File: src/rtl/gpio_mul_pkg.sv
// Shared constants, engine state encoding and helpers
// for the 24x24 multiply/popcount scheduler.
package gpio_mul_pkg;

  localparam logic [15:0] ADDR_A1  = 16'h0380;
  localparam logic [15:0] ADDR_A2  = 16'h0388;
  localparam logic [15:0] ADDR_W   = 16'h0390;
  localparam logic [15:0] ADDR_L   = 16'h0398;
  localparam logic [15:0] ADDR_CSR = 16'h03A0;

  typedef enum logic [2:0] {
    IDLE,
    LOAD,
    MUL,
    POP,
    STORE
  } eng_state_e;

  localparam int ST_BUSY   = 0;
  localparam int ST_JCNT   = 1;
  localparam int ST_RCNT   = 4;
  localparam int ST_EFULL  = 7;
  localparam int ST_EEMPTY = 8;
  localparam int ST_IEN    = 9;

  localparam int CT_CLR   = 0;
  localparam int CT_FLUSH = 1;
  localparam int CT_IEN   = 2;

  localparam int JOB_W = 48;
  localparam int RES_W = 39;

  function automatic logic [5:0] popcnt32(
    input logic [31:0] v
  );
    logic [5:0] n;
    n = '0;
    for (int i = 0; i < 32; i++)
      n = n + {5'h0, v[i]};
    return n;
  endfunction

endpackage

File: src/rtl/mul_sched_fifo.sv
// Synchronous FIFO with flush; full/empty
// come from the registered occupancy count.
module mul_sched_fifo #(
  parameter int W  = 8,
  parameter int D  = 4,
  parameter int AW = $clog2(D),
  parameter int CW = $clog2(D) + 1
) (
  input  logic          clk,
  input  logic          rst_n,
  input  logic          push_i,
  input  logic          pop_i,
  input  logic          flush_i,
  input  logic [W-1:0]  data_i,
  output logic [W-1:0]  data_o,
  output logic          full_o,
  output logic          empty_o,
  output logic [CW-1:0] count_o
);

  logic [W-1:0]  mem_q [D];
  logic [AW-1:0] wr_ptr_q;
  logic [AW-1:0] rd_ptr_q;
  logic [CW-1:0] cnt_q;
  logic          do_push;
  logic          do_pop;

  assign full_o  = (cnt_q == CW'(D));
  assign empty_o = (cnt_q == '0);
  assign count_o = cnt_q;
  assign data_o  = mem_q[rd_ptr_q];
  assign do_push = push_i & ~full_o;
  assign do_pop  = pop_i & ~empty_o;

  always_ff @(posedge clk) begin
    if (do_push && !flush_i)
      mem_q[wr_ptr_q] <= data_i;
  end

  always_ff @(posedge clk or negedge rst_n) begin
    if (!rst_n) begin
      wr_ptr_q <= '0;
      rd_ptr_q <= '0;
      cnt_q    <= '0;
    end else if (flush_i) begin
      wr_ptr_q <= '0;
      rd_ptr_q <= '0;
      cnt_q    <= '0;
    end else begin
      if (do_push)
        wr_ptr_q <= wr_ptr_q + AW'(1);
      if (do_pop)
        rd_ptr_q <= rd_ptr_q + AW'(1);
      cnt_q <= cnt_q + CW'(do_push) - CW'(do_pop);
    end
  end

endmodule

File: src/rtl/gpio_mul_sched.sv
// Bus-mapped job scheduler: queues operand pairs, runs a
// shift-add multiply plus popcount, queues results for readout.
module gpio_mul_sched
  import gpio_mul_pkg::*;
#(
  parameter int QDEPTH = 4
) (
  input  logic        clk,
  input  logic        n_reset,
  input  logic [15:0] saddress,
  input  logic        srd,
  input  logic        swr,
  input  logic [31:0] sdata_in,
  output logic [31:0] sdata_out,
  output logic [31:0] gpio_out,
  output logic        irq
);

  localparam int CW = $clog2(QDEPTH) + 1;

  eng_state_e  state_q, state_d;
  logic [47:0] acc_q, acc_d;
  logic [47:0] mcand_q, mcand_d;
  logic [23:0] mplier_q, mplier_d;
  logic [4:0]  bit_cnt_q, bit_cnt_d;
  logic [31:0] w_q, w_d;
  logic        v_q, v_d;
  logic [5:0]  l_q, l_d;

  logic [23:0] a1_q;
  logic [15:0] op_cnt_q;
  logic [31:0] sdata_out_q;
  logic        err_full_q, err_empty_q, ien_q, irq_q;

  logic [JOB_W-1:0] job_head;
  logic [RES_W-1:0] res_head;
  logic             job_full, job_empty, res_full, res_empty;
  logic [CW-1:0]    job_cnt, res_cnt;
  logic             job_pop, res_push;
  logic [31:0]      status, rdata;
  logic             unused_bits;

  logic wr_a1, wr_a2, wr_csr, rd_w, flush;
  assign wr_a1  = swr & (saddress == ADDR_A1);
  assign wr_a2  = swr & (saddress == ADDR_A2);
  assign wr_csr = swr & (saddress == ADDR_CSR);
  assign rd_w   = srd & (saddress == ADDR_W);
  assign flush  = wr_csr & sdata_in[CT_FLUSH];

  assign job_pop  = (state_q == LOAD);
  assign res_push = (state_q == STORE) & ~res_full & ~flush;
  assign unused_bits = ^sdata_in[31:24];

  mul_sched_fifo #(.W(JOB_W), .D(QDEPTH)) u_jobq (
    .clk     (clk),
    .rst_n   (n_reset),
    .push_i  (wr_a2),
    .pop_i   (job_pop),
    .flush_i (flush),
    .data_i  ({a1_q, sdata_in[23:0]}),
    .data_o  (job_head),
    .full_o  (job_full),
    .empty_o (job_empty),
    .count_o (job_cnt)
  );

  mul_sched_fifo #(.W(RES_W), .D(QDEPTH)) u_resq (
    .clk     (clk),
    .rst_n   (n_reset),
    .push_i  (res_push),
    .pop_i   (rd_w),
    .flush_i (flush),
    .data_i  ({w_q, v_q, l_q}),
    .data_o  (res_head),
    .full_o  (res_full),
    .empty_o (res_empty),
    .count_o (res_cnt)
  );

  always_comb begin
    status = '0;
    status[ST_BUSY]    = (state_q != IDLE);
    status[ST_JCNT+:3] = 3'(job_cnt);
    status[ST_RCNT+:3] = 3'(res_cnt);
    status[ST_EFULL]   = err_full_q;
    status[ST_EEMPTY]  = err_empty_q;
    status[ST_IEN]     = ien_q;
  end

  always_comb begin
    rdata = '0;
    unique case (1'b1)
      (saddress == ADDR_W):
        rdata = res_empty ? '0 : res_head[38:7];
      (saddress == ADDR_L):
        rdata = res_empty ? '0 : {25'h0, res_head[6:0]};
      (saddress == ADDR_CSR):
        rdata = status;
      default: rdata = '0;
    endcase
  end

  always_comb begin
    state_d   = state_q;
    acc_d     = acc_q;
    mcand_d   = mcand_q;
    mplier_d  = mplier_q;
    bit_cnt_d = bit_cnt_q;
    w_d       = w_q;
    v_d       = v_q;
    l_d       = l_q;
    unique case (state_q)
      IDLE: if (!job_empty) state_d = LOAD;
      LOAD: begin
        acc_d     = '0;
        mcand_d   = {24'h0, job_head[47:24]};
        mplier_d  = job_head[23:0];
        bit_cnt_d = '0;
        state_d   = MUL;
      end
      MUL: begin
        if (mplier_q[0])
          acc_d = acc_q + mcand_q;
        mcand_d   = mcand_q << 1;
        mplier_d  = mplier_q >> 1;
        bit_cnt_d = bit_cnt_q + 5'd1;
        if (bit_cnt_q == 5'd23)
          state_d = POP;
      end
      POP: begin
        l_d     = popcnt32(acc_q[31:0]);
        v_d     = (acc_q[47:32] == 16'h0);
        w_d     = acc_q[31:0];
        state_d = STORE;
      end
      STORE:
        if (!res_full)
          state_d = job_empty ? IDLE : LOAD;
      default: state_d = IDLE;
    endcase
    if (flush)
      state_d = IDLE;
  end

  always_ff @(posedge clk or negedge n_reset) begin
    if (!n_reset) begin
      state_q   <= IDLE;
      acc_q     <= '0;
      mcand_q   <= '0;
      mplier_q  <= '0;
      bit_cnt_q <= '0;
      w_q       <= '0;
      v_q       <= 1'b0;
      l_q       <= '0;
    end else begin
      state_q   <= state_d;
      acc_q     <= acc_d;
      mcand_q   <= mcand_d;
      mplier_q  <= mplier_d;
      bit_cnt_q <= bit_cnt_d;
      w_q       <= w_d;
      v_q       <= v_d;
      l_q       <= l_d;
    end
  end

  // Error set takes priority over a same-cycle clear.
  always_ff @(posedge clk or negedge n_reset) begin
    if (!n_reset) begin
      a1_q        <= '0;
      op_cnt_q    <= '0;
      sdata_out_q <= '0;
      err_full_q  <= 1'b0;
      err_empty_q <= 1'b0;
      ien_q       <= 1'b0;
      irq_q       <= 1'b0;
    end else begin
      if (flush)
        a1_q <= '0;
      else if (wr_a1)
        a1_q <= sdata_in[23:0];
      if (res_push)
        op_cnt_q <= op_cnt_q + 16'd1;
      if (srd)
        sdata_out_q <= rdata;
      if (wr_csr) begin
        ien_q <= sdata_in[CT_IEN];
        if (sdata_in[CT_CLR]) begin
          err_full_q  <= 1'b0;
          err_empty_q <= 1'b0;
        end
      end
      if (wr_a2 && job_full)
        err_full_q <= 1'b1;
      if (rd_w && res_empty)
        err_empty_q <= 1'b1;
      irq_q <= ien_q & (res_cnt != '0);
    end
  end

  assign sdata_out = sdata_out_q;
  assign gpio_out  = {16'h0, op_cnt_q};
  assign irq       = irq_q;

endmodule

File: config.mk
export PLATFORM = ihp-sg13g2
export DESIGN_NAME = gpio_mul_sched
export DESIGN_NICKNAME = d
export VERILOG_FILES = /design/src/rtl/gpio_mul_pkg.sv /design/src/rtl/mul_sched_fifo.sv /design/src/rtl/gpio_mul_sched.sv
export SDC_FILE = /design/constraint.sdc
export NUM_CORES = 1
export LEC_CHECK = 0
export ABC_AREA = 1
export BUFFER_PORTS_ARGS = -buffer_cell sg13g2_buf_2
export CORE_MARGIN = 18
export CORE_UTILIZATION = 25
export CTS_CLUSTER_SIZE = 7
export DETAILED_ROUTE_END_ITERATION = 16
export PLACE_DENSITY = 0.48
export SYNTH_ARGS = -nofsm -noshare
export SYNTH_HDL_FRONTEND = slang
export SYNTH_SLANG_ARGS = --single-unit
File: constraint.sdc
create_clock -name clk -period 2.8 [get_ports clk]
set_input_delay 0.42 -clock clk [delete_from_list [all_inputs] [get_ports clk]]
set_output_delay 0.42 -clock clk [all_outputs]
set_load 0.005 [all_outputs]
* After elaboration in Yosys (flattened, before gate mapping)
Memories as Yosys holds them, arrays and structs flattened.
Cells that the tools add are included.
** Operators by class
- Equality and inequality tests :: 16
- $add $sub $neg :: 42
- Reductions and logical operators :: 25
- $mul :: 0
- Shift operators :: 0
- Div/mod/pow operators :: 0
- Multiplexer cells :: 34
- Magnitude comparators :: 0
- Bitwise gates (word level) :: 17
** Operators with widths (number)
- 48-bit case mux with 2 select lines :: 2
- 6-bit by 1-bit adder with 6-bit output :: 26
- 32-bit case mux with 3 select lines :: 1
- 16-bit by 10-bit equality test with 1-bit output (second input constant) :: 5
- 48-bit adder :: 1
- 24-bit 2-to-1 mux :: 2
- 48-bit 2-to-1 mux :: 1
- 24-bit case mux with 2 select lines :: 1
- 32-bit 2-to-1 mux :: 1
- 2-bit nonzero test :: 10
- 3-bit 2-to-1 mux :: 6
- 16-bit by 1-bit adder with 16-bit output (second input constant) :: 1
- 16-bit logical NOT :: 1
- 2-bit 2-to-1 mux :: 8
- 3-bit case mux with 5 select lines :: 1
- 1-bit bitwise AND :: 12
- 5-bit case mux with 2 select lines :: 1
- 3-bit equality test (second input constant) :: 3
- 3-bit logical NOT :: 3
- 1-bit 2-to-1 mux :: 9
- 3-bit != test (second input constant) :: 3
- 2-bit by 1-bit adder with 2-bit output (second input constant) :: 4
- 7-bit 2-to-1 mux :: 1
- 3-bit by 1-bit adder with 3-bit output :: 2
- other kinds (17) :: 29
** Word-level totals
- Memories :: 2
- Output and inout bits :: 65
- RAM bits :: 348
- Memory bits (read-only) :: 0
- Bits in registers :: 257
- Logic and storage cells :: 157
- Input port bits :: 52
- Bits in latches :: 0
** Memory list
- u_jobq.mem_q :: depth 4, width 48, rd ports 1, clocked after memory_dff 0, wr ports 1, RTL line mul_sched_fifo.sv:21 : logic [W-1:0] mem_q [D];
- u_resq.mem_q :: depth 4, width 39, rd ports 1, clocked after memory_dff 0, wr ports 1, RTL line mul_sched_fifo.sv:21

* Depth between registers and ports, before layout
Gate-level depths: netlist of run 1.
- Depth in word-level cells :: 31
- Depth in mapped cells :: 36
- Depth with buffers taken out :: 35

* Modules after synthesis
A second synthesis of run 1 with hierarchy kept.
** Second synthesis, totals
- Cell total of the unflattened synthesis :: 3503
- Area, all modules :: 54323.5 sq um
** By module, submodules not included
- gpio_mul_sched :: cells an instance 1673, sequential area each 11904.3 sq um, area an instance 23795.9 sq um, times used 1
- mul_sched_fifo at u_jobq :: cells an instance 1004, sequential area each 9748.8 sq um, area an instance 16939.2 sq um, times used 1
- mul_sched_fifo at u_resq :: cells an instance 826, sequential area each 7985.2 sq um, area an instance 13588.4 sq um, times used 1

* Worst setup path after synthesis of run 1
Ideal clock, no wire load.
- Path kind :: register to register
- From :: register acc_q[1]
- To :: register l_q[4]
- Buffers on the path :: 2
- Stages on the path, launching flop included :: 24
- Path slack :: 0.286 ns
- Data arrival time :: 2.392 ns
- Period minus slack after synthesis :: 2.514 ns
- Library setup time :: 0.121 ns
- Required time :: 2.679 ns
- Path through :: dfrbpq_1 buf_16 xnor2_1 xnor2_1 nand2_2 nand2_2 xor2_1 xnor2_1 xnor2_1 nand2b_2 nand3_1 and2_1 buf_2 xnor2_1 xor2_1 xnor2_1 xnor2_1 nor2_2 o21ai_1 nand2_2 nand2_2 nand2_2 xnor2_1 a21oi_2
** Between the ends
- Cells in the longest elaborated chain, start to end :: 31
** RTL lines
- from (decl) :: RTL line gpio_mul_sched.sv:22 : logic [47:0] acc_q, acc_d;
- from (signal assigned) :: RTL line gpio_mul_sched.sv:148 : acc_q <= '0;
- from (signal assigned) :: RTL line gpio_mul_sched.sv:157 : acc_q <= acc_d;
- 1-bit by 1-bit adder with 2-bit output :: RTL line gpio_mul_pkg.sv:39 : n = n + {5'h0, v[i]};
- 2-bit by 1-bit adder with 3-bit output :: RTL line gpio_mul_pkg.sv:39
- 3-bit by 1-bit adder with 4-bit output :: RTL line gpio_mul_pkg.sv:39
- 4-bit by 1-bit adder with 5-bit output :: RTL line gpio_mul_pkg.sv:39
- 5-bit by 1-bit adder with 6-bit output :: RTL line gpio_mul_pkg.sv:39
- 6-bit by 1-bit adder with 6-bit output (26 in series) :: RTL line gpio_mul_pkg.sv:39
- to (signal assigned) :: RTL line gpio_mul_sched.sv:163 : l_q <= l_d;
- to (decl) :: RTL line gpio_mul_sched.sv:28 : logic [5:0] l_q, l_d;
No other way between the ends.
A chain may end at the register's enable or synchronous reset.

* Worst setup path in the final report of run 1
- From :: register acc_q[0]
- To :: register l_q[4]
Same word-level chain as after synthesis.

==> results.py, run 1 <==
metrics = {
    "floorplanning": {
        "die_area_um2": 250000,
        "die_x_um": 500,
        "start_util_pct": 25.2,
        "io_pins": 117,
        "die_h_um": 500,
        "tap-cell-count": 0,
        "core_um2": 214000,
        "num_rows": 122,
    },
    "detailed_routing": {
        "viasPerCell": 5.65,
        "metal2_length_um": 57800,
        "wl_metal4_um": 1350,
        "metal3_length_um": 51400,
        "post_drt_wl_per_cell_um": 25.9,
        "wirelength_um": 111000,
        "drtIter0Drc": 901,
        "drc": 0,
        "ant_nets": 0,
        "first_pass_iters": 5,
        "num_vias": 24100,
    },
    "setup_path": {
        "rr_worst_depth": 20,
        "path_class": "flop to flop",
        "reg2reg_slack_ps": 150,
        "startpoint_type": "flop",
        "slowest_delay_ps": 210,
        "cp.required_ps": 3030,
        "worst_setup_path_end_kind": "flop",
        "r2r_start": "acc_q[0]$_DFFE_PN0P_",
        "crit_buf_inv": 1,
        "slowest_stage": "dfrbpq_2",
        "endpoint": "l_q[4]$_DFFE_PN0P_",
        "crit_fanout": 4,
        "critPathLaunch": "acc_q[0]$_DFFE_PN0P_",
        "reg2reg_to": "l_q[4]$_DFFE_PN0P_",
        "crit_family": "XOR/XNOR gates",
        "arrival_ps": 2880,
        "crit_path_frequent_cell": "xnor2_1",
        "worstPathCellList": "xnor2_1 -> xnor2_1 -> nand2_2 -> buf_1 -> a21oi_2 -> xor2_1 -> xnor2_1 -> xnor2_1 -> xor2_1 -> xnor2_1 -> xor2_1 -> xnor2_1 -> xnor2_1 -> nor2_2 -> o21ai_1 -> nand2_2 -> nand2_2 -> nand2_2 -> xnor2_1 -> a21oi_2",
        "crit_cells": 20,
    },
    "power_and_ir_drop": {
        "powerDensity_nw_per_um2": 425,
        "swShare_pct": 24.3,
        "pwr-share-comb_pct": 18.5,
        "intPower_w": 0.0205,
        "ir_worst_vdd_mv": 9.37,
        "clkPwrFrac_pct": 32.1,
        "p_sw_w": 0.00658,
        "leakage_nw": 9650,
        "seqPwrFrac_pct": 49.4,
    },
    "global_route": {
        "grt_first_pass_wirelength_um": 170000,
        "grt_antenna_before_repair": 1,
        "grt_pass1_vias": 25200,
        "overflow": 0,
        "grt_start_max_net_pins": 17,
        "track_usage_pct": 5.70,
    },
    "synth": {
        "syn_area_um2": 53900,
        "ys_warn_count": 1,
        "syn_inst": 3544,
        "synth-seq-cells": 605,
        "syn_avg_cell_area_um2": 15.2,
        "synth_comb_area_leader": "compound AO/OA/AOI/OAI gates",
        "synth.distinct_cells": 37,
        "synth_mux_area_share_pct": 0,
        "synth-xor-area-share_pct": 2.07,
        "synth_compound_area_share_pct": 18.9,
        "yosys.area_share.simple_pct": 16.4,
        "ys_seq_area_share_pct": 55.0,
    },
    "timing": {
        "finalSetupViolations": 0,
        "finalMaxSlewViolations": 0,
        "fin_crit_sh_pct": 94.6,
        "fmax_ghz": 0.378,
        "hold_viol": 0,
        "rsz0062_at_grt": "yes",
        "slew-limit-headroom_pct": 76.8,
        "setup_slack_ps": 152,
        "worstMarginPinSlew_ps": 582,
        "clock_skew_ps": 8.51,
        "drv_fanout": 1,
        "min_period_ps": 2650,
        "setup_tns_ps": 0,
    },
    "place": {
        "gp_congestion": 0.453,
        "hpwl_um": 85500,
        "pre_cts_slack_ps": 81.7,
        "io_buffer_count": 92,
    },
    "status": {
        "status": "finished, violations left",
        "violations": "max-fanout violations",
    },
    "clock_tree": {
        "cts_buffer_depth": 3,
        "cts.sink_count": 605,
        "insertion_delay_ps": 350,
        "cts_tree": "done",
        "h-tree-depth": 4,
        "cts_hold_buffers": 0,
        "cts_root_buf": "buf_16",
        "clk_transition_reported_paths_ps": 30,
        "cts_buffers": 104,
    },
    "run": {
        "max_cap_viol_count": 0,
    },
    "hold_path": {
        "hold_path.class": "input pin to flop",
    },
    "layout": {
        "layout-area-overhead-vs-synth_pct": 18.3,
        "nNetsFinal": 4306,
        "diodes": 0,
        "drive_above_1_share_pct": 7.56,
    },
}
[per-layer routing]
metal / vias to the layer above / global-route usage [%] / part of all wire, %
Metal1: 13100 / - / -
Metal2: 10700 / 13.2 / 52
Metal3: 221 / 9.92 / 46
Metal4: 2 / 0 / 1.2
Metal5: - / 0 / 0.018
[power by group through the flow]
stage,Clock [W],Sequential (W),Combinational (W)
6_report,0.00871,0.0134,0.00501
5_1_grt,0.00919,0.0135,0.00572
4_1_cts,0.00885,0.0134,0.00493
3_5_place_dp,0,0.0135,0.00491
3_3_place_gp,0,0.0135,0.00489
2_1_floorplan,0,0.0132,0.00359
[cell families after synthesis]
group	count (synthesis)
AOI/OAI and AO/OA	1087
xor gates and xnor gates	77
buffers and inverters	636
DFF	605
other	2
and+or+nand+nor	1137
[worst min path at each step]
stage	start	end	slack (ps)	cells after the start
CTS	sdata_in[23]	a1_q[23]$_DFFE_PN0P_	170	3
finish	sdata_in[1]	u_resq.count_o[2]$_DFF_PN0_	250	2
detailed placement	op_cnt_q[15]$_DFFE_PN0P_	op_cnt_q[15]$_DFFE_PN0P_	270	1
global route	sdata_in[20]	a1_q[20]$_DFFE_PN0P_	170	3
global placement	bit_cnt_q[4]$_DFFE_PN0P_	bit_cnt_q[4]$_DFFE_PN0P_	270	1
floorplan	bit_cnt_q[4]$_DFFE_PN0P_	bit_cnt_q[4]$_DFFE_PN0P_	260	1
[flip-flops by register name, indices dropped and copies added, names as in the netlist]
name,cells
u_resq.rd_ptr_q,2
mcand_q,48
irq,1
err_full_q,1
w_q,32
acc_q,48
u_resq.mem_q,156
l_q,6
v_q,1
sdata_out,32
state_q,3
err_empty_q,1
u_resq.wr_ptr_q,2
a1_q,24
u_resq.count_o,3
bit_cnt_q,5
op_cnt_q,16
ien_q,1
u_jobq.rd_ptr_q,2
u_jobq.mem_q,192
u_jobq.count_o,3
mplier_q,24
u_jobq.wr_ptr_q,2
[cells in the final DEF, fill, tap and decap left out, drive strengths merged, types with 16 or more instances in the layout]
master and n:
dfrbpq 605, tiehi 348, nor3 33, xor2 20, nand3 59, nand2 770
inv 393, o21ai 695, a21oi 270, nand2b 35, tielo 16, nor2 175
a22oi 71, buf 599, a21o 48, xnor2 57, nor2b 32
[cells in the mapped netlist]
cell type  count  share of area (%)
nor2b_2        1              0.024
nand2b_2       5               0.13
nor2_1       172                2.3
tielo          1              0.013
a21oi_2        3              0.081
nor2b_1       31               0.52
dfrbpq_1     605                 55
tiehi          1              0.013
or2_1          1              0.017
and3_1         5               0.12
nor2_2         3              0.061
a221oi_1       3              0.081
and2_1         9               0.15
a22oi_1       71                1.4
a21o_1        48                1.1
o21ai_1      695                 12
nor4_1         9               0.18
nand2_1      734                9.9
a21oi_1      267                4.5
buf_2          7               0.12
inv_2          4              0.054
nand2_2       36               0.73
inv_4          1              0.020
nand2b_1      30               0.51
or4_1          1              0.027
buf_1        227                3.1
xor2_1        20               0.54
buf_4          4               0.11
buf_8          5               0.22
nand3_1       59               0.99
xnor2_1       57                1.5
nand3b_1       6               0.14
nor3_2         1              0.030
nand4_1        2              0.040
nor3_1        32               0.54
inv_1        387                3.9
buf_16         1              0.084
[through the flow]
step | instance area (um2) | instances | hold slack (ps) | total power [W] | utilization, %
floorplan | 56500 | 3906 | 257 | 0.0168 | -
global placement | 58400 | 4128 | 271 | 0.0184 | 27.3
detailed placement | 58400 | 4128 | 274 | 0.0184 | 27.3
CTS | 63600 | 4242 | 167 | 0.0272 | 29.7
global route | 63800 | 4262 | 169 | 0.0284 | 29.8
finish | 63800 | 4262 | 252 | 0.0271 | 29.8
[what timing repair did]
item / 4_1_cts / 5_1_grt
endpoints found under the setup margin: 0 / 15
gates resized for setup: 0 / 19
setup buffers: 0 / 20
[area by class of cell]
cell class	count	area, um2
inverters	392	2150
clock inverters	1	10.9
fillers	14400	150000
repair buffers	486	3980
multi-input cells	2301	20200
clock buffers	113	5130
tie cells	364	2640
flip-flops and latches	605	29600
(Power assumes the default switching activity.)
==> inputs of run 2 (changes only) <==
==> constraint.sdc (replaced) <==
create_clock -name clk -period 2.8 [get_ports clk]
set_input_delay 0.28 -clock clk [delete_from_list [all_inputs] [get_ports clk]]
set_output_delay 0.28 -clock clk [all_outputs]
set_load 0.005 [all_outputs]
==> run 2 against run 1 <==
Highest routed layer is now Metal4; combinational power about the same; flip-flop and latch count unchanged; sequential power about the same; register-to-register slack got worse by 50 ps; the flow still finishes with violations (max-fanout violations); routed wire length increased by 0.11%; critical path depth increased by 2; first-iteration DRC count decreased by 7.9%; utilization increased by 0.25 points; via count decreased by 0.42%; maximum frequency decreased by 1.7%; non-clock buffer count increased by 16; global-route usage about the same.
==> results.py, run 2 (synthesis gave the netlist of run 1 again) <==
metrics = {
    "clock_tree": {
        "cts_tree": "done",
        "cts_root_buf": "buf_16",
        "h-tree-depth": 4,
        "clk_transition_reported_paths_ps": 20,
        "cts.sink_count": 605,
        "cts_buffers": 104,
        "cts_buffer_depth": 3,
        "insertion_delay_ps": 410,
    },
    "global_route": {
        "grt_first_pass_wirelength_um": 168000,
        "grt_start_max_net_pins": 17,
        "overflow": 0,
        "grt_pass1_vias": 24900,
        "grt_antenna_before_repair": 0,
        "track_usage_pct": 5.66,
    },
    "place": {
        "hpwl_um": 85400,
        "io_buffer_count": 92,
        "gp_congestion": 0.451,
        "dp_cells": 4108,
    },
    "detailed_routing": {
        "drtIter0Drc": 830,
        "viasPerCell": 5.60,
        "ant_nets": 0,
        "wirelength_um": 111000,
        "num_vias": 24000,
        "drc": 0,
        "first_pass_iters": 4,
        "post_drt_wl_per_cell_um": 25.9,
    },
    "floorplanning": {
        "tap-cell-count": 0,
        "io_pins": 117,
        "die_area_um2": 250000,
        "die_h_um": 500,
        "start_util_pct": 25.2,
        "core_um2": 214000,
        "die_x_um": 500,
        "num_rows": 122,
    },
    "layout": {
        "instances_no_fill": 4279,
        "regMostFlops": "u_jobq.mem_q",
        "final_common_cell": "nand2_1",
        "layout-area-overhead-vs-synth_pct": 19.3,
        "drive_above_1_share_pct": 8.62,
        "top_regs": "u_jobq.mem_q (192), u_resq.mem_q (156)",
        "largest_register_ffs": 192,
        "diodes": 0,
        "nNetsFinal": 4322,
        "final_cell_mix": "nand2_1 (708), o21ai_1 (695), dfrbpq_1 (600), inv_1 (386), tiehi (348)",
    },
    "setup_path": {
        "worstPathCellList": "buf_2 -> xnor2_1 -> xnor2_1 -> nand2_2 -> nand2_2 -> xor2_1 -> xnor2_1 -> xnor2_1 -> nand2b_2 -> nand3_1 -> and2_2 -> xnor2_1 -> xor2_1 -> xnor2_1 -> xnor2_1 -> nor2_2 -> o21ai_1 -> nand2_2 -> nand2_2 -> nand2_2 -> xnor2_1 -> a21oi_2",
        "crit_fanout": 4,
        "cp.required_ps": 3060,
        "critPathLaunch": "acc_q[1]$_DFFE_PN0P_",
        "arrival_ps": 2960,
        "path_class": "flop to flop",
        "reg2reg_to": "l_q[4]$_DFFE_PN0P_",
        "slowest_delay_ps": 200,
        "startpoint_type": "flop",
        "worst_setup_path_end_kind": "flop",
        "endpoint": "l_q[4]$_DFFE_PN0P_",
        "reg2reg_slack_ps": 110,
        "slowest_stage": "dfrbpq_2",
        "rr_worst_depth": 22,
        "r2r_start": "acc_q[1]$_DFFE_PN0P_",
        "crit_path_frequent_cell": "xnor2_1",
    },
    "power_and_ir_drop": {
        "finalPower_w": 0.0271,
        "leakage_nw": 9630,
        "powerDensity_nw_per_um2": 422,
        "ir_worst_vdd_mv": 16.1,
    },
    "timing": {
        "fmax_ghz": 0.371,
        "finalSetupViolations": 0,
        "rsz0062_at_grt": "yes",
        "slew-limit-headroom_pct": 77.1,
        "hold_viol": 0,
        "drv_fanout": 1,
        "fin_crit_sh_pct": 96.2,
        "clock_skew_ps": 83.1,
        "min_period_ps": 2690,
        "finalMaxSlewViolations": 0,
        "worstMarginPinSlew_ps": 573,
    },
    "status": {
        "status": "finished, violations left",
        "violations": "max-fanout violations",
    },
    "hold_path": {
        "holdCritStartpoint": "sdata_in[6]",
        "hold_path.class": "input pin to flop",
    },
    "run": {
        "max_cap_viol_count": 0,
    },
}
==> run 2: cell types whose count changed in the layout (fill, tap and decap cells not counted) <==
| cell | delta |
|---|---|
| buf_1 | -32 |
| buf_2 | +13 |
| buf_4 | +9 |
| buf_8 | +4 |
| dfrbpq_1 | -1 |
| dfrbpq_2 | +1 |
| dlygate4sd3_1 | +22 |
| inv_1 | -1 |
| inv_2 | +3 |
| inv_4 | -1 |
| nand2_1 | -16 |
| nand2_2 | +16 |
| nor2b_1 | -2 |
| nor2b_2 | +2 |
==> run 2: how the worst min path moves through the flow <==
stage | endpoint | slack (ps) | depth (start not counted)
2_1_floorplan | bit_cnt_q[4]$_DFFE_PN0P_ | 260 | 1
3_3_place_gp | op_cnt_q[15]$_DFFE_PN0P_ | 270 | 1
3_5_place_dp | op_cnt_q[15]$_DFFE_PN0P_ | 270 | 1
4_1_cts | a1_q[23]$_DFFE_PN0P_ | 3 | 3
5_1_grt | a1_q[6]$_DFFE_PN0P_ | 2 | 3
6_report | a1_q[6]$_DFFE_PN0P_ | 140 | 3
==> run 2: layout make-up <==
class / instances / area [um2]
clock buffers: 113 / 5130
clock inverters: 2 / 14.5
fillers: 14400 / 150000
inverters: 392 / 2150
multi-input cells: 2301 / 20300
flip-flops and latches: 605 / 29600
tie cells: 364 / 2640
repair buffers: 502 / 4450
==> run 2: report_power, final <==
group,switching [W],internal (W),total (W)
Combinational,0.00325,0.00177,0.00502
Clock,0.00283,0.00585,0.00869
Sequential,0.000488,0.0129,0.0134
Total,0.00657,0.0205,0.0271
==> run 2: what timing repair did <==
item,4_1_cts,5_1_grt
hold buffers,0,22
gates resized for setup,0,39
endpoints found under the setup margin,0,13
setup buffers,0,34
hold endpoints to repair,0,39
==> run 2: stage by stage <==
stage          TNS (ps)  util, %  setup WS, ps  instance area [um2]  hold slack (ps)
6_report              0     30.1           107                64300              138
5_1_grt            -592     30.1          -104                64300             1.62
4_1_cts               0     29.7           109                63600             2.80
3_5_place_dp          0     27.3           112                58400              266
3_3_place_gp          0     27.3          77.1                58400              267
2_1_floorplan         0        -           286                56500              257
==> run 2: worst max-delay path: cells and delay by family, from the launching register on <==
kind	cells	cell delay [ps]
compound gates	2	220
xor+xnor	10	1350
buf+inv	1	90
flops	1	200
simple gates	9	720
==> run 2: routing by layer <==
layer	global-route usage, %	routed length, um	up-vias	share of wire [%]
Metal1	-	-	13100	-
Metal2	13.0	58000	10700	52
Metal3	9.92	51700	170	47
Metal4	0	1030	0	0.93
Metal5	0	0	-	0
